This run uses the ASAP7 PDK with modified .lib files. The gates' delay, capacitance and power values were changed, so the results differ from those of the original ASAP7. The other PDK files (.lef, .gds, wire RC) are unchanged.

==> config.mk <==
export PLATFORM = asap7
export DESIGN_NAME = ctc_int_ctrl_flat
export DESIGN_NICKNAME = d
export VERILOG_FILES = /design/src/rtl/ctc_int_ctrl_if.sv /design/src/rtl/ctc_int_ctrl.sv /design/src/flat_wrapper.sv
export SDC_FILE = /design/constraint.sdc
export NUM_CORES = 1
export LEC_CHECK = 0
export BUFFER_PORTS_ARGS = -buffer_cell BUFx2_ASAP7_75t_R
export CORE_MARGIN = 1
export CORE_UTILIZATION = 40
export CORNER = TC
export DETAILED_ROUTE_END_ITERATION = 10
export PLACE_DENSITY_LB_ADDON = 0.08
export RECOVER_POWER = 100
export REMOVE_ABC_BUFFERS = 1
export SYNTH_ARGS = -nofsm -noshare
export SYNTH_HDL_FRONTEND = slang
export SYNTH_SLANG_ARGS = --single-unit
export TC_NLDM_LIB_FILES = /design/modified/asap7sc7p5t_AO_RVT_TT_nldm_211120.lib /design/modified/asap7sc7p5t_INVBUF_RVT_TT_nldm_220122.lib /design/modified/asap7sc7p5t_OA_RVT_TT_nldm_211120.lib /design/modified/asap7sc7p5t_SIMPLE_RVT_TT_nldm_211120.lib /design/modified/asap7sc7p5t_SEQ_RVT_TT_nldm_220123.lib
==> constraint.sdc <==
# times in ps, capacitances in fF
create_clock -name clk -period 355 [get_ports clk]
set_clock_uncertainty 10 [all_clocks]
set_input_delay 53.25 -clock clk [delete_from_list [all_inputs] [get_ports clk]]
set_output_delay 53.25 -clock clk [all_outputs]
set_load 1 [all_outputs]
==> src/rtl/ctc_int_ctrl_if.sv <==
// rtl/ctc_int_ctrl_if.sv - Z80 bus, vector output and daisy-chain signals of ctc_int_ctrl
interface ctc_int_ctrl_if #(
  parameter int DWID = 8
);
  logic            m1_n;
  logic            iorq_n;
  logic            mreq_n;
  logic            rd_n;
  logic [DWID-1:0] din;
  logic            iei;
  logic [DWID-1:0] dout;
  logic            oe_n;
  logic            int_n;
  logic            ieo;

  modport master (
    output m1_n, iorq_n, mreq_n, rd_n, din, iei,
    input  dout, oe_n, int_n, ieo
  );

  modport slave (
    input  m1_n, iorq_n, mreq_n, rd_n, din, iei,
    output dout, oe_n, int_n, ieo
  );
endinterface

==> src/rtl/ctc_int_ctrl.sv <==
// rtl/ctc_int_ctrl.sv - Z80 mode-2 interrupt controller for up to four ctc_core channels
// Option: CTC_INTC_PEND_QUEUE_EN keeps requests that arrive while the channel is in service.
module ctc_int_ctrl #(
  parameter int DWID = 8,
  parameter int NCH  = 4
) (
  input  logic             clk,
  input  logic             reset_n,
  ctc_int_ctrl_if.slave    bus,
  input  logic             vec_wstb,
  input  logic [NCH-1:0]   int_req,
  input  logic [NCH-1:0]   ch_rst
);

  localparam logic [7:0] OP_ED = 8'hED;
  localparam logic [7:0] OP_4D = 8'h4D;

  logic [NCH-1:0]  pend_q, pend_d;
  logic [NCH-1:0]  serv_q, serv_d;
  logic [4:0]      vec_q, vec_d;
  logic            ed_seen_q, ed_seen_d;
  logic            iack_q, fetch_q;
  logic [DWID-1:0] dout_q, dout_d;
  logic            oe_n_q, oe_n_d;
  logic            int_n_q, ieo_q;

  logic            iack1, fetch, iack_edge, fetch_edge;
  logic            ack_go, reti_go;
  logic [NCH-1:0]  ack_mask, reti_mask, req_ok;
  logic [1:0]      ack_idx;

  assign iack1      = ~bus.m1_n & ~bus.iorq_n;
  assign fetch      = ~bus.m1_n & ~bus.mreq_n & ~bus.rd_n;
  assign iack_edge  = iack1 & ~iack_q;
  assign fetch_edge = fetch & ~fetch_q;
  assign ack_go     = iack_edge & bus.iei & (|pend_q);
  assign reti_go    = fetch_edge & ed_seen_q & bus.iei & (bus.din[7:0] == OP_4D);

  // Isolate the lowest set bit: channel 0 has the highest priority.
  assign ack_mask  = pend_q & (~pend_q + NCH'(1));
  assign reti_mask = serv_q & (~serv_q + NCH'(1));

  always_comb begin
    ack_idx = 2'd0;
    for (int i = 0; i < NCH; i++) begin
      if (ack_mask[i]) ack_idx = 2'(i);
    end
  end

  always_comb begin
    pend_d    = pend_q;
    serv_d    = serv_q;
    req_ok    = '0;
    vec_d     = vec_wstb ? bus.din[7:3] : vec_q;
    ed_seen_d = fetch_edge ? (bus.din[7:0] == OP_ED) : ed_seen_q;
    dout_d    = '0;
    oe_n_d    = 1'b1;

    if (ack_go) begin
      pend_d = pend_d & ~ack_mask;
      serv_d = serv_d | ack_mask;
    end
    if (reti_go) begin
      serv_d = serv_d & ~reti_mask;
    end

    // Requests see the in-service state after this cycle's acknowledge.
`ifdef CTC_INTC_PEND_QUEUE_EN
    req_ok = int_req;
`else
    req_ok = int_req & ~serv_d;
`endif
    pend_d = pend_d | req_ok;

    pend_d = pend_d & ~ch_rst;
    serv_d = serv_d & ~ch_rst;

    if (ack_go && ((ack_mask & ch_rst) == '0)) begin
      dout_d = DWID'({vec_q, ack_idx, 1'b0});
      oe_n_d = 1'b0;
    end
  end

  always_ff @(posedge clk) begin
    if (!reset_n) begin
      pend_q    <= '0;
      serv_q    <= '0;
      vec_q     <= '0;
      ed_seen_q <= 1'b0;
      iack_q    <= 1'b0;
      fetch_q   <= 1'b0;
      dout_q    <= '0;
      oe_n_q    <= 1'b1;
      int_n_q   <= 1'b1;
      ieo_q     <= 1'b0;
    end else begin
      pend_q    <= pend_d;
      serv_q    <= serv_d;
      vec_q     <= vec_d;
      ed_seen_q <= ed_seen_d;
      iack_q    <= iack1;
      fetch_q   <= fetch;
      dout_q    <= dout_d;
      oe_n_q    <= oe_n_d;
      int_n_q   <= ~(bus.iei & (|pend_q) & ~(|serv_q));
      ieo_q     <= bus.iei & ~(|pend_q) & ~(|serv_q);
    end
  end

  assign bus.dout  = dout_q;
  assign bus.oe_n  = oe_n_q;
  assign bus.int_n = int_n_q;
  assign bus.ieo   = ieo_q;

endmodule

==> src/flat_wrapper.sv <==
// flat-port wrapper written by rule: the top's interface ports become plain ports
module ctc_int_ctrl_flat 
#(
  parameter int DWID = 8,
  parameter int NCH  = 4
)
  (clk, reset_n, vec_wstb, int_req, ch_rst, bus_m1_n, bus_iorq_n, bus_mreq_n, bus_rd_n, bus_din, bus_iei, bus_dout, bus_oe_n, bus_int_n, bus_ieo);
  ctc_int_ctrl_if #(.DWID(DWID)) bus_i ();
  input  logic clk;
  input  logic reset_n;
  input  logic vec_wstb;
  input  logic [NCH-1:0] int_req;
  input  logic [NCH-1:0] ch_rst;
  input wire logic [$bits(bus_i.m1_n)-1:0] bus_m1_n;
  input wire logic [$bits(bus_i.iorq_n)-1:0] bus_iorq_n;
  input wire logic [$bits(bus_i.mreq_n)-1:0] bus_mreq_n;
  input wire logic [$bits(bus_i.rd_n)-1:0] bus_rd_n;
  input wire logic [$bits(bus_i.din)-1:0] bus_din;
  input wire logic [$bits(bus_i.iei)-1:0] bus_iei;
  output wire logic [$bits(bus_i.dout)-1:0] bus_dout;
  output wire logic [$bits(bus_i.oe_n)-1:0] bus_oe_n;
  output wire logic [$bits(bus_i.int_n)-1:0] bus_int_n;
  output wire logic [$bits(bus_i.ieo)-1:0] bus_ieo;
  assign bus_i.m1_n = bus_m1_n;
  assign bus_i.iorq_n = bus_iorq_n;
  assign bus_i.mreq_n = bus_mreq_n;
  assign bus_i.rd_n = bus_rd_n;
  assign bus_i.din = bus_din;
  assign bus_i.iei = bus_iei;
  assign bus_dout = bus_i.dout;
  assign bus_oe_n = bus_i.oe_n;
  assign bus_int_n = bus_i.int_n;
  assign bus_ieo = bus_i.ieo;
  ctc_int_ctrl #(.DWID(DWID), .NCH(NCH)) u_core (.clk(clk), .reset_n(reset_n), .bus(bus_i), .vec_wstb(vec_wstb), .int_req(int_req), .ch_rst(ch_rst));
endmodule
==> asap7_excerpts/config.mk <==
# Some lines of asap7/config.mk
# The design's config.mk overrides what is set with ?=.
export DONT_USE_CELLS          = *x1p*_ASAP7* *xp*_ASAP7*
export DONT_USE_CELLS          += SDF* ICG*
export IO_PLACER_H             ?= M4
export IO_PLACER_V             ?= M5
export PLACE_DENSITY ?= 0.60
export MIN_ROUTING_LAYER       ?= M2
export MIN_CLK_ROUTING_LAYER   ?= M4
export MAX_ROUTING_LAYER       ?= M7
==> asap7_excerpts/tech.lef <==
# Some lines of asap7/lef/asap7_tech_1x_201209.lef
LAYER M2
  TYPE ROUTING ;
  DIRECTION HORIZONTAL ;
  WIDTH 0.018 ;
  PITCH 0.045 0.036 ;
END M2
LAYER M3
  TYPE ROUTING ;
  DIRECTION VERTICAL ;
  PITCH 0.036 ;
  WIDTH 0.018 ;
END M3
LAYER M4
  TYPE ROUTING ;
  DIRECTION HORIZONTAL ;
  PITCH 0.048 ;
  WIDTH 0.024 ;
END M4
LAYER M5
  TYPE ROUTING ;
  DIRECTION VERTICAL ;
  PITCH 0.048 ;
  WIDTH 0.024 ;
END M5
LAYER M6
  TYPE ROUTING ;
  DIRECTION HORIZONTAL ;
  PITCH 0.064 ;
  WIDTH 0.032 ;
END M6
LAYER M7
  TYPE ROUTING ;
  DIRECTION VERTICAL ;
  PITCH 0.064 ;
  WIDTH 0.032 ;
  TYPE ROUTING ;
  DIRECTION VERTICAL ;
END M7
# Some lines of asap7/lef/asap7sc7p5t_28_R_1x_220121a.lef
SITE asap7sc7p5t
  CLASS CORE ;
  SIZE 0.054 BY 0.270 ;
END asap7sc7p5t
==> asap7_excerpts/setRC.tcl <==
# Some lines of asap7/setRC.tcl
# Resistance in kohm and capacitance in fF, per um of wire. Final timing uses extracted values instead.
set_layer_rc -layer M2 -resistance 4.62311E-02 -capacitance 1.84542E-01
set_layer_rc -layer M3 -resistance 3.63251E-02 -capacitance 1.53955E-01
set_layer_rc -layer M4 -resistance 2.03083E-02 -capacitance 1.89434E-01
set_layer_rc -layer M5 -resistance 1.93005E-02 -capacitance 1.71593E-01
set_layer_rc -layer M6 -resistance 1.18619E-02 -capacitance 1.76146E-01
set_layer_rc -layer M7 -resistance 1.25311E-02 -capacitance 1.47030E-01
set_wire_rc -signal -resistance 3.23151E-02 -capacitance 1.73323E-01
set_wire_rc -clock -resistance 5.13971E-02 -capacitance 1.44549E-01
==> asap7_excerpts/modified/cells.lib <==
/* modified .lib: these are not the original PDK's values */
/* Excerpt of the modified library that the flow read. Cells: for some kinds of gate, the type with
   the most instances after synthesis of the first run. It also covers part of the worst setup path
   after layout of the first run. Delay tables are given for some arcs of that path, cut to the rows
   and columns near its slews and loads. Of an arc's conditions, only those that set its delay on
   the path are kept. Further tables are examples, with their first few index points only. Units and
   nominal conditions, the same in each file, are given once. Other cells, attributes and tables are
   omitted. */
/* /design/modified/asap7sc7p5t_AO_RVT_TT_nldm_211120.lib (modified) */
library (asap7sc7p5t_AO_RVT_TT_nldm_211120) {
  delay_model : table_lookup;
  capacitive_load_unit (1,ff);
  leakage_power_unit : "1pW";
  time_unit : "1ps";
  voltage_unit : "1V";
  nom_voltage : 0.7;
  lu_table_template (delay_template_7x7_x1) {
    variable_1 : input_net_transition;
    variable_2 : total_output_net_capacitance;
  }
  cell (AO21x1_ASAP7_75t_R) {
    area : 0.08748;
    pin (Y) {
      direction : output;
      function : "(A1 * A2) + (B)";
      timing () {
        related_pin : "B";
        timing_sense : positive_unate;
        timing_type : combinational;
        when : "(!A1 * A2)";
        cell_fall (delay_template_7x7_x1) {
          index_1 ("5, 10, 20");
          index_2 ("1.44, 2.88");
          values ( \
            "29.1107, 35.536", \
            "30.6341, 37.0555", \
            "33.7313, 40.1634" \
          );
        }
      }
    }
    pin (A1) {
      direction : input;
      capacitance : 0.650549;
    }
    pin (A2) {
      direction : input;
      capacitance : 0.666923;
    }
    pin (B) {
      direction : input;
      capacitance : 0.667762;
    }
  }
  cell (AOI21x1_ASAP7_75t_R) {
    area : 0.11664;
    leakage_power () {
      value : 358.024;
    }
    pin (Y) {
      direction : output;
      function : "(!A1 * !B) + (!A2 * !B)";
    }
    pin (A1) {
      direction : input;
      capacitance : 1.30165;
    }
    pin (A2) {
      direction : input;
      capacitance : 1.12705;
    }
    pin (B) {
      direction : input;
      capacitance : 1.32721;
    }
  }
}
/* /design/modified/asap7sc7p5t_INVBUF_RVT_TT_nldm_220122.lib (modified) */
library (asap7sc7p5t_INVBUF_RVT_TT_nldm_211120) {
  lu_table_template (delay_template_7x7_x1) {
    variable_1 : input_net_transition;
    variable_2 : total_output_net_capacitance;
  }
  power_lut_template (power_template_7x7_x1) {
    variable_1 : input_transition_time;
    variable_2 : total_output_net_capacitance;
  }
  cell (BUFx2_ASAP7_75t_R) {
    area : 0.0729;
    leakage_power () {
      value : 251.024;
    }
    pin (Y) {
      direction : output;
      function : "A";
    }
    pin (A) {
      direction : input;
      capacitance : 0.742648;
    }
  }
  cell (BUFx3_ASAP7_75t_R) {
    area : 0.08748;
    pin (Y) {
      direction : output;
      function : "A";
      timing () {
        related_pin : "A";
        timing_sense : positive_unate;
        timing_type : combinational;
        cell_fall (delay_template_7x7_x1) {
          index_1 ("10, 20, 40");
          index_2 ("1.44, 2.88");
          values ( \
            "24.9327, 27.9703", \
            "29.9506, 32.9615", \
            "38.3909, 41.5583" \
          );
        }
      }
    }
    pin (A) {
      direction : input;
      capacitance : 0.87513;
    }
  }
  cell (INVx1_ASAP7_75t_R) {
    area : 0.04374;
    leakage_power () {
      value : 136.594;
    }
    pin (Y) {
      direction : output;
      function : "!A";
      timing () {
        related_pin : "A";
        timing_sense : negative_unate;
        timing_type : combinational;
        cell_fall (delay_template_7x7_x1) {
          index_1 ("40, 80, 160");
          index_2 ("0.72, 1.44, 2.88");
          values ( \
            "24.6803, 33.15, 45.7248", \
            "32.285, 44.1153, 61.7457", \
            "41.8844, 58.1044, 82.5198" \
          );
        }
      }
      internal_power () {
        related_pin : "A";
        rise_power (power_template_7x7_x1) {
          index_1 ("5, 10");
          index_2 ("0.72, 1.44, 2.88");
          values ( \
            "0.096045, 0.098558, 0.100256", \
            "0.0918272, 0.094198, 0.094924" \
          );
        }
      }
    }
    pin (A) {
      direction : input;
      capacitance : 0.799707;
    }
  }
}
/* /design/modified/asap7sc7p5t_OA_RVT_TT_nldm_211120.lib (modified) */
library (asap7sc7p5t_OA_RVT_TT_nldm_211120) {
  lu_table_template (delay_template_7x7_x1) {
    variable_1 : input_net_transition;
    variable_2 : total_output_net_capacitance;
  }
  power_lut_template (power_template_7x7_x1) {
    variable_1 : input_transition_time;
    variable_2 : total_output_net_capacitance;
  }
  cell (OA211x2_ASAP7_75t_R) {
    area : 0.11664;
    leakage_power () {
      value : 334.321;
    }
    pin (Y) {
      direction : output;
      function : "(A1 * B * C) + (A2 * B * C)";
      internal_power () {
        related_pin : "C";
        when : "(!A1 * A2 * B)";
        rise_power (power_template_7x7_x1) {
          index_1 ("5, 10, 20");
          index_2 ("1.44, 2.88");
          values ( \
            "0.138663, 0.143217", \
            "0.13721, 0.141868", \
            "0.136176, 0.140476" \
          );
        }
      }
    }
    pin (A1) {
      direction : input;
      capacitance : 0.605234;
    }
    pin (A2) {
      direction : input;
      capacitance : 0.640966;
    }
    pin (B) {
      direction : input;
      capacitance : 0.488327;
    }
    pin (C) {
      direction : input;
      capacitance : 0.501523;
    }
  }
  cell (OA21x2_ASAP7_75t_R) {
    area : 0.10206;
    pin (Y) {
      direction : output;
      function : "(A1 * B) + (A2 * B)";
      timing () {
        related_pin : "A1";
        timing_sense : positive_unate;
        timing_type : combinational;
        cell_fall (delay_template_7x7_x1) {
          index_1 ("10, 20");
          index_2 ("1.44, 2.88");
          values ( \
            "40.6892, 46.3216", \
            "44.7774, 50.4032" \
          );
        }
      }
    }
    pin (A1) {
      direction : input;
      capacitance : 0.687808;
    }
    pin (A2) {
      direction : input;
      capacitance : 0.725265;
    }
    pin (B) {
      direction : input;
      capacitance : 0.710091;
    }
  }
}
/* /design/modified/asap7sc7p5t_SIMPLE_RVT_TT_nldm_211120.lib (modified) */
library (asap7sc7p5t_SIMPLE_RVT_TT_nldm_211120) {
  lu_table_template (delay_template_7x7_x1) {
    variable_1 : input_net_transition;
    variable_2 : total_output_net_capacitance;
  }
  cell (AND3x1_ASAP7_75t_R) {
    area : 0.08748;
    leakage_power () {
      value : 284.143;
    }
    pin (Y) {
      direction : output;
      function : "(A * B * C)";
      timing () {
        related_pin : "A";
        timing_sense : positive_unate;
        timing_type : combinational;
        cell_rise (delay_template_7x7_x1) {
          index_1 ("5, 10, 20");
          index_2 ("0.72, 1.44");
          values ( \
            "21.6842, 25.4287", \
            "22.967, 26.7584", \
            "25.8044, 29.4869" \
          );
        }
      }
    }
    pin (A) {
      direction : input;
      capacitance : 0.62514;
    }
    pin (B) {
      direction : input;
      capacitance : 0.586196;
    }
    pin (C) {
      direction : input;
      capacitance : 0.585427;
    }
  }
  cell (NAND2x1_ASAP7_75t_R) {
    area : 0.08748;
    leakage_power () {
      value : 208.929;
    }
    pin (Y) {
      direction : output;
      function : "(!A) + (!B)";
      timing () {
        related_pin : "A";
        timing_sense : negative_unate;
        timing_type : combinational;
        cell_rise (delay_template_7x7_x1) {
          index_1 ("5, 10");
          index_2 ("0.72, 1.44");
          values ( \
            "14.8393, 19.0781", \
            "17.2923, 21.6702" \
          );
        }
      }
    }
    pin (A) {
      direction : input;
      capacitance : 1.04959;
    }
    pin (B) {
      direction : input;
      capacitance : 1.04975;
    }
  }
  cell (NOR2x1_ASAP7_75t_R) {
    area : 0.08748;
    leakage_power () {
      value : 198.592;
    }
    pin (Y) {
      direction : output;
      function : "(!A * !B)";
    }
    pin (A) {
      direction : input;
      capacitance : 1.00136;
    }
    pin (B) {
      direction : input;
      capacitance : 1.01718;
    }
  }
  cell (NOR3x1_ASAP7_75t_R) {
    area : 0.16038;
    pin (Y) {
      direction : output;
      function : "(!A * !B * !C)";
      timing () {
        related_pin : "C";
        timing_sense : negative_unate;
        timing_type : combinational;
        cell_rise (delay_template_7x7_x1) {
          index_1 ("20, 40");
          index_2 ("0.72, 1.44");
          values ( \
            "22.9049, 27.2719", \
            "27.3224, 32.2621" \
          );
        }
      }
    }
    pin (A) {
      direction : input;
      capacitance : 1.31584;
    }
    pin (B) {
      direction : input;
      capacitance : 1.27821;
    }
    pin (C) {
      direction : input;
      capacitance : 1.2352;
    }
  }
  cell (OR3x1_ASAP7_75t_R) {
    area : 0.08748;
    leakage_power () {
      value : 143.24;
    }
    pin (Y) {
      direction : output;
      function : "(A) + (B) + (C)";
    }
    pin (A) {
      direction : input;
      capacitance : 0.721641;
    }
    pin (B) {
      direction : input;
      capacitance : 0.674736;
    }
    pin (C) {
      direction : input;
      capacitance : 0.675085;
    }
  }
  cell (OR4x2_ASAP7_75t_R) {
    area : 0.11664;
    pin (Y) {
      direction : output;
      function : "(A) + (B) + (C) + (D)";
      timing () {
        related_pin : "A";
        timing_sense : positive_unate;
        timing_type : combinational;
        cell_fall (delay_template_7x7_x1) {
          index_1 ("20, 40, 80");
          index_2 ("2.88, 5.76");
          values ( \
            "76.9124, 88.6942", \
            "85.7815, 97.5145", \
            "102.958, 114.716" \
          );
        }
      }
    }
    pin (A) {
      direction : input;
      capacitance : 0.724987;
    }
    pin (B) {
      direction : input;
      capacitance : 0.672924;
    }
    pin (C) {
      direction : input;
      capacitance : 0.668955;
    }
    pin (D) {
      direction : input;
      capacitance : 0.6902;
    }
  }
  cell (TIELOx1_ASAP7_75t_R) {
    area : 0.04374;
    leakage_power () {
      value : 2.41716;
    }
    pin (L) {
      direction : output;
      function : "0";
    }
  }
}
/* /design/modified/asap7sc7p5t_SEQ_RVT_TT_nldm_220123.lib (modified) */
library (asap7sc7p5t_SEQ_RVT_TT_nldm_220123) {
  lu_table_template (delay_template_7x7) {
    variable_1 : input_net_transition;
    variable_2 : total_output_net_capacitance;
  }
  power_lut_template (passive_power_template_7x1) {
    variable_1 : input_transition_time;
  }
  cell (DFFHQNx1_ASAP7_75t_R) {
    area : 0.2916;
    leakage_power () {
      value : 294.063;
    }
    pin (QN) {
      direction : output;
      function : "IQN";
      timing () {
        related_pin : "CLK";
        timing_sense : non_unate;
        timing_type : rising_edge;
        cell_rise (delay_template_7x7) {
          index_1 ("40, 80");
          index_2 ("0.72, 1.44, 2.88");
          values ( \
            "94.4962, 102.551, 115.657", \
            "106.784, 114.808, 127.922" \
          );
        }
      }
    }
    pin (CLK) {
      direction : input;
      capacitance : 0.484231;
      internal_power () {
        when : "(!D * !QN)";
        fall_power (passive_power_template_7x1) {
          index_1 ("5, 10, 20");
          values ( \
            "0.413163, 0.410692, 0.406444" \
          );
        }
      }
    }
    pin (D) {
      direction : input;
      capacitance : 0.569998;
    }
    ff (IQN,IQNN) {
      clocked_on : "CLK";
      next_state : "!D";
    }
  }
}
(results with the modified .lib)
The excerpt's cells in the synthesized netlist of the first run:

Instances and area
* INVx1: number 31, total area 1.356 um^2
* DFFHQNx1: number 26, total area 7.582 um^2
* AND3x1: number 11, total area 0.962 um^2
* OA211x2: number 9, total area 1.050 um^2
* NOR2x1: number 9, total area 0.787 um^2
* NAND2x1: number 8, total area 0.700 um^2
* OR3x1: number 5, total area 0.437 um^2
* AOI21x1: number 3, total area 0.350 um^2
* OA21x2: number 3, total area 0.306 um^2
* AO21x1: number 3, total area 0.262 um^2
* BUFx2: number 2, total area 0.146 um^2
* NOR3x1: number 1, total area 0.160 um^2
* OR4x2: number 1, total area 0.117 um^2
* TIELOx1: number 1, total area 0.044 um^2
* types not in the excerpt (9): number 21, total area 2.420 um^2
* all cells: number 134, total area 16.680 um^2

Cell delays on the worst setup path of the routed design of the first run:

Loads are pin plus wire capacitance. Wire resistance can move a delay away from a plain table lookup.

* kind: register to register
* launch clock arrival: 72.0 ps

Arc by arc
* DFFHQNx1: arc CLK to QN, edge in and out rise to rise, wire delay to the input 0.0 ps, input slew 61.6 ps, fanout 2, output load 1.65 fF, cell delay 111.0 ps, output arrival 183.0 ps
* INVx1: arc A to Y, edge in and out rise to fall, wire delay to the input 0.1 ps, input slew 43.9 ps, fanout 1, output load 0.77 fF, cell delay 26.1 ps, output arrival 209.2 ps
* OR4x2: arc A to Y, edge in and out fall to fall, wire delay to the input 0.1 ps, input slew 28.1 ps, fanout 3, output load 3.01 fF, cell delay 80.9 ps, output arrival 290.2 ps
* BUFx3: arc A to Y, edge in and out fall to fall, wire delay to the input 0.2 ps, input slew 36.8 ps, fanout 3, output load 2.27 fF, cell delay 38.8 ps, output arrival 329.2 ps
* OA21x2: arc A1 to Y, edge in and out fall to fall, wire delay to the input 0.2 ps, input slew 14.7 ps, fanout 1, output load 0.84 fF, cell delay 40.3 ps, output arrival 369.6 ps
* AO21x1: arc B to Y, edge in and out fall to fall, wire delay to the input 0.1 ps, input slew 15.5 ps, fanout 2, output load 2.26 fF, cell delay 35.9 ps, output arrival 405.6 ps
* NOR3x1: arc C to Y, edge in and out fall to rise, wire delay to the input 0.3 ps, input slew 25.9 ps, fanout 1, output load 0.78 fF, cell delay 24.6 ps, output arrival 430.4 ps

* arrival: 430.5 ps
* required time: 401.4 ps
* path slack: -29.1 ps

(results with the modified .lib)
==> flow_summary.toml, run 1 <==
[placement]
post_dp_cell_area_um2 = 21.3
port_buffers = 33
gp_congestion = 0.459
post-place-ws_ps = -23.2
hpwl_um = 254
placedCellCount = 223

[clock_tree]
htree_levels = 1
clkLatencyLatePin_ps = 73
clk_path_buf_depth = 2
cts_tree = "built"
cts_root_buffer = "BUFx2"
cts_buffers = 3
path_clk_slew_ps = 62
clock-sinks = 26

[die]
die-width_um = 8.46
start_util_pct = 41.8
dieArea_um2 = 71.5
core_um2 = 39.9
num_rows = 23
die_h_um = 8.46
io_pins = 35

[cells_and_area]
drive_above_1_share_pct = 42.1
fin_nets = 220
fin_area_um2 = 22.8
area_growth_pct = 36.7
diodes = 0
stdcell_count = 241

[routing]
drt_first_pass_iters = 2
wl_per_cell_um = 1.32
vias_per_cell = 5.46
drtIter0Drc = 6
wirelength_um = 317
ant_nets = 0
drc = 0
vias = 1316

[global_routing]
grt_pass1_wl_um = 538
grt_max_degree = 20
track_usage_pct = 6.00
grt_pass1_vias = 1335
grt_overflow = 0

[setup_path]
rr_endpoint = "u_core.serv_q[1]$_SDFF_PN0_"
crit_type = "register to register"
rr_startpoint = "u_core.iack_q$_SDFF_PN0_"
startpoint = "u_core.iack_q$_SDFF_PN0_"
critPathArrivalTime_ps = 431
crit_fanout = 3
required_ps = 401
r2r_setup_slack_ps = -29
r2r_cells = 6
cp-end-kind = "register"
endpoint = "u_core.serv_q[1]$_SDFF_PN0_"
critPathLaunchType = "register"

[power_and_ir_drop]
p_leak_nw = 37.6
ir_drop_mv = 1.63
p_per_area_nw_per_um2 = 5540
fin_total_pwr_mw = 0.126

[timing]
min_period_ps = 384
finalCritPeriodShare_pct = 108
rsz0062_at_grt = "yes"
setup_viol_count_final = 12
setup_ws_ps = -29.1
tightestPinTransition_ps = 160
fmax_mhz = 2600
final_hold_viol_count = 0
max_slew_margin_pct = 50.1
drv_slew = 0

[hold_path]
min_path_type = "primary input to register"

[synth]
syn-cell-area_um2 = 16.7
avgSynthCellArea_um2 = 0.124
synthDistinctLibCells = 23
ys_seq_area_share_pct = 45.5
ys_seq_elements = 26
yosys_warnings = 1
synth_cells = 134

[run_status]
violations = "negative setup slack"
status = "complete, but fails checks"

[job]
cap_viol_max_count = 0
[report_power, final]
group | internal [mW] | total [mW] | switching (mW)
sequential | 0.0641 | 0.0664 | 0.00235
clock | 0.0109 | 0.0386 | 0.0276
combinational | 0.00854 | 0.0214 | 0.0128
total | 0.0835 | 0.126 | 0.0428
[layer usage]
layer | GRT usage [%] | up-vias | wire [um]
M6 | 0 | 0 | 0
M3 | 11.8 | 66 | 147
M7 | 0 | - | 0
M2 | 12.7 | 663 | 125
M4 | 2.52 | 18 | 29
M1 | - | 569 | -
M5 | 2.46 | 0 | 15
[stage by stage]
| stage | util, % | hold slack (ps) | TNS (ps) |
|---|---|---|---|
| after CTS | 56.3 | 1.67 | -255 |
| after global routing | 57.1 | 2.69 | -419 |
| after detailed placement | 53.5 | 72.1 | -149 |
| final | 57.1 | 3.46 | -233 |
| after floorplan | - | 38.0 | -169 |
| after global placement | 53.5 | 69.7 | -107 |
[worst max-delay path, stage by stage (launching register included)]
cell	delay, ps
DFFHQNx1	111
INVx1	26
OR4x2	81
BUFx3	39
OA21x2	40
AO21x1	36
NOR3x1	25
[cell type report]
class                           count  area, um2
Clock buffer                        4      0.423
Fill cell                         251       17.1
Inverter                           32       1.41
Multi-Input combinational cell     73       7.55
Sequential cell                    26       7.58
Tap cell                           46       1.34
Tie cell                            1     0.0437
Timing Repair Buffer               59       4.45
[flip-flops by register name, indices dropped and copies added (netlist names)]
| name | count |
|---|---|
| u_core.bus.dout | 7 |
| u_core.vec_q | 5 |
| u_core.pend_q | 4 |
| u_core.serv_q | 4 |
| u_core.bus.ieo | 1 |
| u_core.bus.int_n | 1 |
| u_core.bus.oe_n | 1 |
| u_core.ed_seen_q | 1 |
| u_core.fetch_q | 1 |
| u_core.iack_q | 1 |
[cell usage after synthesis]
| master | number | share of area [%] |
|---|---|---|
| INVx1 | 31 | 8.1 |
| DFFHQNx1 | 26 | 45 |
| AND3x1 | 11 | 5.8 |
| NOR2x1 | 9 | 4.7 |
| OA211x2 | 9 | 6.3 |
| NAND2x1 | 8 | 4.2 |
| AND4x1 | 6 | 3.7 |
| AND5x1 | 5 | 3.5 |
| OR3x1 | 5 | 2.6 |
| AO21x1 | 3 | 1.6 |
| AOI21x1 | 3 | 2.1 |
| OA21x2 | 3 | 1.8 |
| AND2x2 | 2 | 1.0 |
| AOI211x1 | 2 | 2.1 |
| AOI22x1 | 2 | 1.7 |
| BUFx2 | 2 | 0.87 |
| INVx2 | 1 | 0.35 |
| NAND2x2 | 1 | 0.87 |
| NOR3x1 | 1 | 0.96 |
| OAI21x1 | 1 | 0.70 |
| OR2x2 | 1 | 0.52 |
| OR4x2 | 1 | 0.70 |
| TIELOx1 | 1 | 0.26 |
[cell families after synthesis]
logic type / share of synthesized area (%)
AND/OR/NAND/NOR: 28.6
buffers and inverters: 9.35
flip-flops: 45.5
AO/OA/AOI/OAI: 16.3
other: 0.262
[how the worst min path moves through the flow]
stage / slack [ps] / cells past startpoint / endpoint / from
finish: 3 / 2 / u_core.serv_q[2]$_SDFF_PN0_ / reset_n
CTS: 2 / 2 / u_core.serv_q[2]$_SDFF_PN0_ / reset_n
floorplan: 38 / 1 / u_core.serv_q[1]$_SDFF_PN0_ / ch_rst[1]
global placement: 70 / 2 / u_core.serv_q[1]$_SDFF_PN0_ / ch_rst[1]
detailed placement: 72 / 2 / u_core.serv_q[1]$_SDFF_PN0_ / ch_rst[1]
global route: 3 / 3 / u_core.bus.ieo$_SDFF_PN0_ / bus_iei
[placed cells by master, fill, tap and decap left out]
cell type	n
BUFx2	52
INVx1	31
DFFHQNx1	26
AND3x1	11
BUFx3	10
NOR2x1	9
OA211x2	9
NAND2x1	7
AND4x1	6
AND5x1	5
OR3x1	5
OA21x2	3
AO21x1	3
AOI21x1	3
AND2x2	2
NAND2x2	2
AOI211x1	2
AOI22x1	2
INVx2	1
OR4x2	1
OR2x2	1
NOR3x1	1
OAI21x1	1
TIELOx1	1
BUFx10	1
[what timing repair did]
action / 4_1_cts / 5_1_grt
pin swaps: 4 / 4
setup endpoints to repair: 13 / 13
hold buffers: 10 / 3
endpoints found under the hold margin: 6 / 3
setup buffers: 0 / 1
gates resized for setup: 0 / 1
No activity file was read; power rests on OpenSTA's default activity.
==> inputs of run 2 (changes only) <==
ABC_AREA = 1   (was default)
ABC_CLOCK_PERIOD_IN_PS = 355   (was default)
CORE_UTILIZATION = 48   (was 40)
(results with the modified .lib)
==> run 2 against run 1 <==
Against the previous run:
- via count rose by 0.53%
- largest power group unchanged
- maximum frequency rose by 9.6%
- critical endpoint is now u_core.bus.dout[2]$_SDFF_PN0_
- sequential share of layout area fell by 0.93 points
- combinational power rose by 13%
- the flow now finishes without violations
==> flow_summary.toml, run 2 <==
[timing]
timing.hold.ws_ps = 3.17
finalCritPeriodShare_pct = 98.7
rsz0062_at_grt = "yes"
drv_slew = 0
fmax_mhz = 2850
setup_ws_ps = 4.67
final_hold_viol_count = 0
tns_ps = 0
min_period_ps = 350
max_slew_margin_pct = 69.0
setup_viol_count_final = 0
tightestPinTransition_ps = 99.2

[power_and_ir_drop]
p_leak_nw = 40.2
ir_drop_mv = 2.13
p_per_area_nw_per_um2 = 5480

[synth]
synth_cells = 142
synthArstFlopShare_pct = 0
yosys_warnings = 1
synth_top_area_share_pct = 43.1
ys_seq_area_share_pct = 43.1
synth_largest_area_cell = "DFFHQNx1"
post-synth-top-count-cell = "INVx1"
synth_ff_type = "DFFHQNx1"
syn-cell-area_um2 = 17.6
synthDistinctLibCells = 22
synthTopCellsByArea = "DFFHQNx1, INVx1, AOI21x1"
ys_seq_elements = 26
synth_common_cells = "INVx1, DFFHQNx1, AND3x1"
avgSynthCellArea_um2 = 0.124

[setup_path]
crit_slowest_cell = "DFFHQNx1"
cp.depth = 5
startpoint = "u_core.pend_q[0]$_SDFF_PN0_"
required_ps = 396
crit_type = "register to register"
critPathLaunchType = "register"
slowest_delay_ps = 140
r2r_setup_slack_ps = 5
cp_top_family = "simple AND/OR/NAND/NOR gates"
rr_endpoint = "u_core.bus.dout[2]$_SDFF_PN0_"
cp-end-kind = "register"
critPathArrivalTime_ps = 391
path_cells = "AND4x1 > NOR2x1 > AND3x2 > NAND2x2 > AOI21x1"
endpoint = "u_core.bus.dout[2]$_SDFF_PN0_"
r2r_cells = 5
critPathBufInv = 0
crit_fanout = 6
rr_startpoint = "u_core.pend_q[0]$_SDFF_PN0_"

[global_routing]
grt_max_degree = 16
grt_pass1_vias = 1322
track_usage_pct = 6.42
grt_overflow = 0
grt_pass1_wl_um = 543

[job]
cap_viol_max_count = 0

[clock_tree]
htree_levels = 1
clock-sinks = 26
cts_tree = "built"
clkLatencyLatePin_ps = 75
cts_buffers = 3
clk_path_buf_depth = 2
cts_root_buffer = "BUFx2"
path_clk_slew_ps = 63

[routing]
wirelength_um = 307
vias_per_cell = 5.38
drt_first_pass_iters = 2
vias = 1323
route.m3.wl_um = 140
ant_nets = 0
wl_per_cell_um = 1.25
drtIter0Drc = 21
drc = 0
drt-m2-wl_um = 118
wl_m4_um = 37

[cells_and_area]
final_cell_mix = "BUFx2, INVx1, DFFHQNx1"
fin_nets = 227
diodes = 0
fin_area_um2 = 23.5
final_common_cell = "BUFx2"
drive_above_1_share_pct = 45.5
area_growth_pct = 33.4
final_util_pct = 65.9
largest_reg_flops = 7

[run_status]
status = "completed"

[placement]
post_dp_cell_area_um2 = 21.3
post-place-ws_ps = 4.23
hpwl_um = 250
gp_congestion = 0.486
port_buffers = 33

[die]
num_rows = 22
die-width_um = 8.05
core_um2 = 35.6
dieArea_um2 = 64.8
io_pins = 35
start_util_pct = 49.4
die_h_um = 8.05

[hold_path]
min_path_type = "primary input to register"
[run 2: worst min-delay path by stage]
stage / start / endpoint / slack, ps / cells after the start
after floorplan: reset_n / u_core.fetch_q$_SDFF_PN0_ / 40 / 1
after global placement: bus_rd_n / u_core.fetch_q$_SDFF_PN0_ / 76 / 3
after detailed placement: bus_rd_n / u_core.fetch_q$_SDFF_PN0_ / 77 / 3
after CTS: ch_rst[0] / u_core.pend_q[0]$_SDFF_PN0_ / 2 / 3
after global routing: ch_rst[1] / u_core.pend_q[1]$_SDFF_PN0_ / 0.2 / 3
final: int_req[0] / u_core.pend_q[0]$_SDFF_PN0_ / 3 / 4
[run 2: logic make-up (layout without fill, tap and decap cells)]
family	count (synthesis)	in the layout	synth area share, %
other cells	1	1	0.249
compound gates	30	30	18.7
buf+inv	35	95	8.87
simple gates	50	50	29.0
flops	26	26	43.1
[run 2: cell type report]
class	count	area (um2)
Tap cell	44	1.28
Sequential cell	26	7.58
Tie cell	1	0.0437
Multi-Input combinational cell	80	8.41
Inverter	34	1.50
Clock buffer	4	0.423
Fill cell	187	12.1
Timing Repair Buffer	57	4.21
[run 2: tightest hold or removal path, cell delays in order]
cell	delay (ps)
BUFx2	21
BUFx2	26
OAI21x1	14
AOI21x1	11
[run 2: report_power, final]
part / switching, mW / internal, mW
registers: 0.00173 / 0.0641
logic: 0.0149 / 0.00932
clock network: 0.0276 / 0.0109
[run 2: what timing repair did]
item	CTS	global route
endpoints found under the setup margin	3	8
hold buffers	19	1
pin swaps	0	0
setup buffers	3	0
resized for setup	0	2
hold endpoints to repair	13	1
[run 2: metal layers]
metal | up-vias | share of wire (%) | GRT usage, %
M1 | 573 | - | -
M2 | 664 | 38 | 13.3
M3 | 68 | 46 | 12.7
M4 | 18 | 12 | 3.21
M5 | 0 | 3.9 | 2.18
M6 | 0 | 0 | 0
M7 | - | 0 | 0
[run 2: metrics by stage]
step,power [mW],instances
floorplan,0.0823,141
global placement,0.0893,219
detailed placement,0.0896,219
CTS,0.128,245
global route,0.132,246
finish,0.129,246
==> inputs of run 3 (changes only) <==
CELL_PAD_IN_SITES_DETAIL_PLACEMENT = 1   (was default)
CELL_PAD_IN_SITES_GLOBAL_PLACEMENT = 2   (was default)
CORE_UTILIZATION = 29   (was 48)
GPL_ROUTABILITY_DRIVEN = 1   (was default)
(results with the modified .lib)
==> run 3 against run 2 <==
Against the previous run:
- critical path depth stayed put
- die area is 48% higher
- combinational power is 2% lower
- maximum frequency is 2.5% higher
- largest power group unchanged
- global-route usage is 1.4 points lower
- cell count is 2.8% higher
- total power is 6.7% lower
- first-iteration DRC count is 19% lower
- count of clock-buffer cells in the layout is 1 lower
- sequential share of layout area is 0.35 points higher
- core utilization is 26 points lower
==> flow_summary.toml, run 3 (synthesized netlist as in run 2, its figures left out) <==
[routing]
wl_per_cell_um = 1.47
vias_per_cell = 5.31
drc = 0
drt_first_pass_iters = 2
vias = 1343
drtIter0Drc = 17
ant_nets = 0
wirelength_um = 373

[placement]
port_buffers = 33
gp_congestion = 0.506
post_dp_cell_area_um2 = 21.7
hpwl_um = 310
post-place-ws_ps = 1.36

[timing]
drv_slew = 0
setup_viol_count_final = 0
finalCritPeriodShare_pct = 96.3
fmax_mhz = 2920
tightestPinTransition_ps = 81.5
setup_ws_ps = 13.1
min_period_ps = 342
rsz0062_at_grt = "yes"
final_hold_viol_count = 0
max_slew_margin_pct = 74.5

[hold_path]
hold_path_depth = 3
hold_start = "bus_iei"
worstHoldEndpoint = "u_core.bus.ieo$_SDFF_PN0_"
min_path_type = "primary input to register"

[cells_and_area]
multi_input_area_um2 = 8.35
fin_nets = 223
fin_area_um2 = 23.3
diodes = 0
final_cell_mix = "BUFx2, INVx1, DFFHQNx1"
drive_above_1_share_pct = 43.7
fillers = 390
area_growth_pct = 32.3
final_common_cell = "BUFx2"
largest_reg_flops = 7
final_util_pct = 39.8
ff_latch_area_um2 = 7.60

[global_routing]
m4_usage_pct = 1.59
grt_overflow = 0
track_usage_pct = 5.06
m2_usage_pct = 10.8
grt_pass1_vias = 1372
grt_max_degree = 14
gr-usage-m3_pct = 9.79
grt_pass1_wl_um = 620
grt.busiest_layer = "M2"

[setup_path]
path_cells = "INVx1 > AND2x2 > AOI221x1 > BUFx3 > AND3x1"
required_ps = 399
rr_startpoint = "u_core.pend_q[0]$_SDFF_PN0_"
r2r_setup_slack_ps = 13
critPathLaunchType = "register"
crit_fanout = 7
cp_top_family = "flip-flops"
crit_type = "register to register"
critPathArrivalTime_ps = 386
slowest_delay_ps = 134
crit_slowest_cell = "DFFHQNx2"
critPathBufInv = 2
rr_endpoint = "u_core.bus.dout[7]$_SDFF_PN0_"
r2r_cells = 5
cp-end-kind = "register"

[power_and_ir_drop]
fin_total_pwr_mw = 0.120
p_per_area_nw_per_um2 = 5160
ir_drop_mv = 1.17
p_leak_nw = 38.8

[clock_tree]
cts_tree = "built"
path_clk_slew_ps = 59
clk_path_buf_depth = 2
cts_root_buffer = "BUFx2"
htree_levels = 1
cts_buffers = 3
clock-sinks = 26
clkLatencyLatePin_ps = 72

[die]
die_h_um = 9.79
die-width_um = 9.79
dieArea_um2 = 95.8
num_rows = 28
io_pins = 35
start_util_pct = 30.1
core_um2 = 58.4

[job]
cap_viol_max_count = 0

[run_status]
status = "completed"
run 3: layer usage:
layer  vias to the layer above  routed length (um)
M1                         564                   -
M6                           0                   0
M4                          23                  18
M5                           0                  26
M2                         706                 160
M3                          50                 168
M7                           -                   0
run 3: what timing repair did:
action / in CTS / in global routing
pin swaps: 2 / 1
setup buffers: 1 / 1
hold buffers: 14 / 2
gates resized for setup: 0 / 3
hold endpoints to repair: 11 / 1
setup endpoints to repair: 3 / 10
run 3: worst max-delay path by stage:
stage / from / to / slack (ps) / cells after the start
6_report: u_core.pend_q[0]$_SDFF_PN0_ / u_core.bus.dout[7]$_SDFF_PN0_ / 13 / 5
5_1_grt: u_core.pend_q[0]$_SDFF_PN0_ / u_core.bus.dout[7]$_SDFF_PN0_ / -1 / 5
4_1_cts: u_core.pend_q[0]$_SDFF_PN0_ / u_core.bus.dout[1]$_SDFF_PN0_ / -4 / 5
3_5_place_dp: u_core.pend_q[0]$_SDFF_PN0_ / u_core.bus.dout[1]$_SDFF_PN0_ / 1 / 5
3_3_place_gp: u_core.pend_q[0]$_SDFF_PN0_ / u_core.bus.dout[1]$_SDFF_PN0_ / 6 / 5
2_1_floorplan: u_core.pend_q[0]$_SDFF_PN0_ / u_core.bus.dout[1]$_SDFF_PN0_ / 12 / 5
run 3: through the flow:
stage          cells  hold slack [ps]  setup TNS (ps)
2_1_floorplan    141             40.4               0
3_3_place_gp     232             76.2               0
3_5_place_dp     232             77.3               0
4_1_cts          250             1.63           -8.04
5_1_grt          253            0.941           -1.71
6_report         253             2.76               0
run 3: worst min-delay path, cell delays in order:
cell	delay, ps
BUFx2	24
AND5x1	28
AND2x2	20
run 3: power breakdown:
| group | total, mW | internal, mW | switching, mW |
|---|---|---|---|
| registers | 0.0658 | 0.0641 | 0.00173 |
| clock network | 0.0304 | 0.00466 | 0.0257 |
| logic | 0.0237 | 0.00900 | 0.0147 |
run 3: layout make-up:
cell class                 instances  area share, %
clock buffer                       3          0.940
inverter                          34           6.39
multi-input combinational         80           35.9
sequential                        26           32.7
tap                               56           7.02
tie                                1          0.188
timing repair buffer              53           16.9
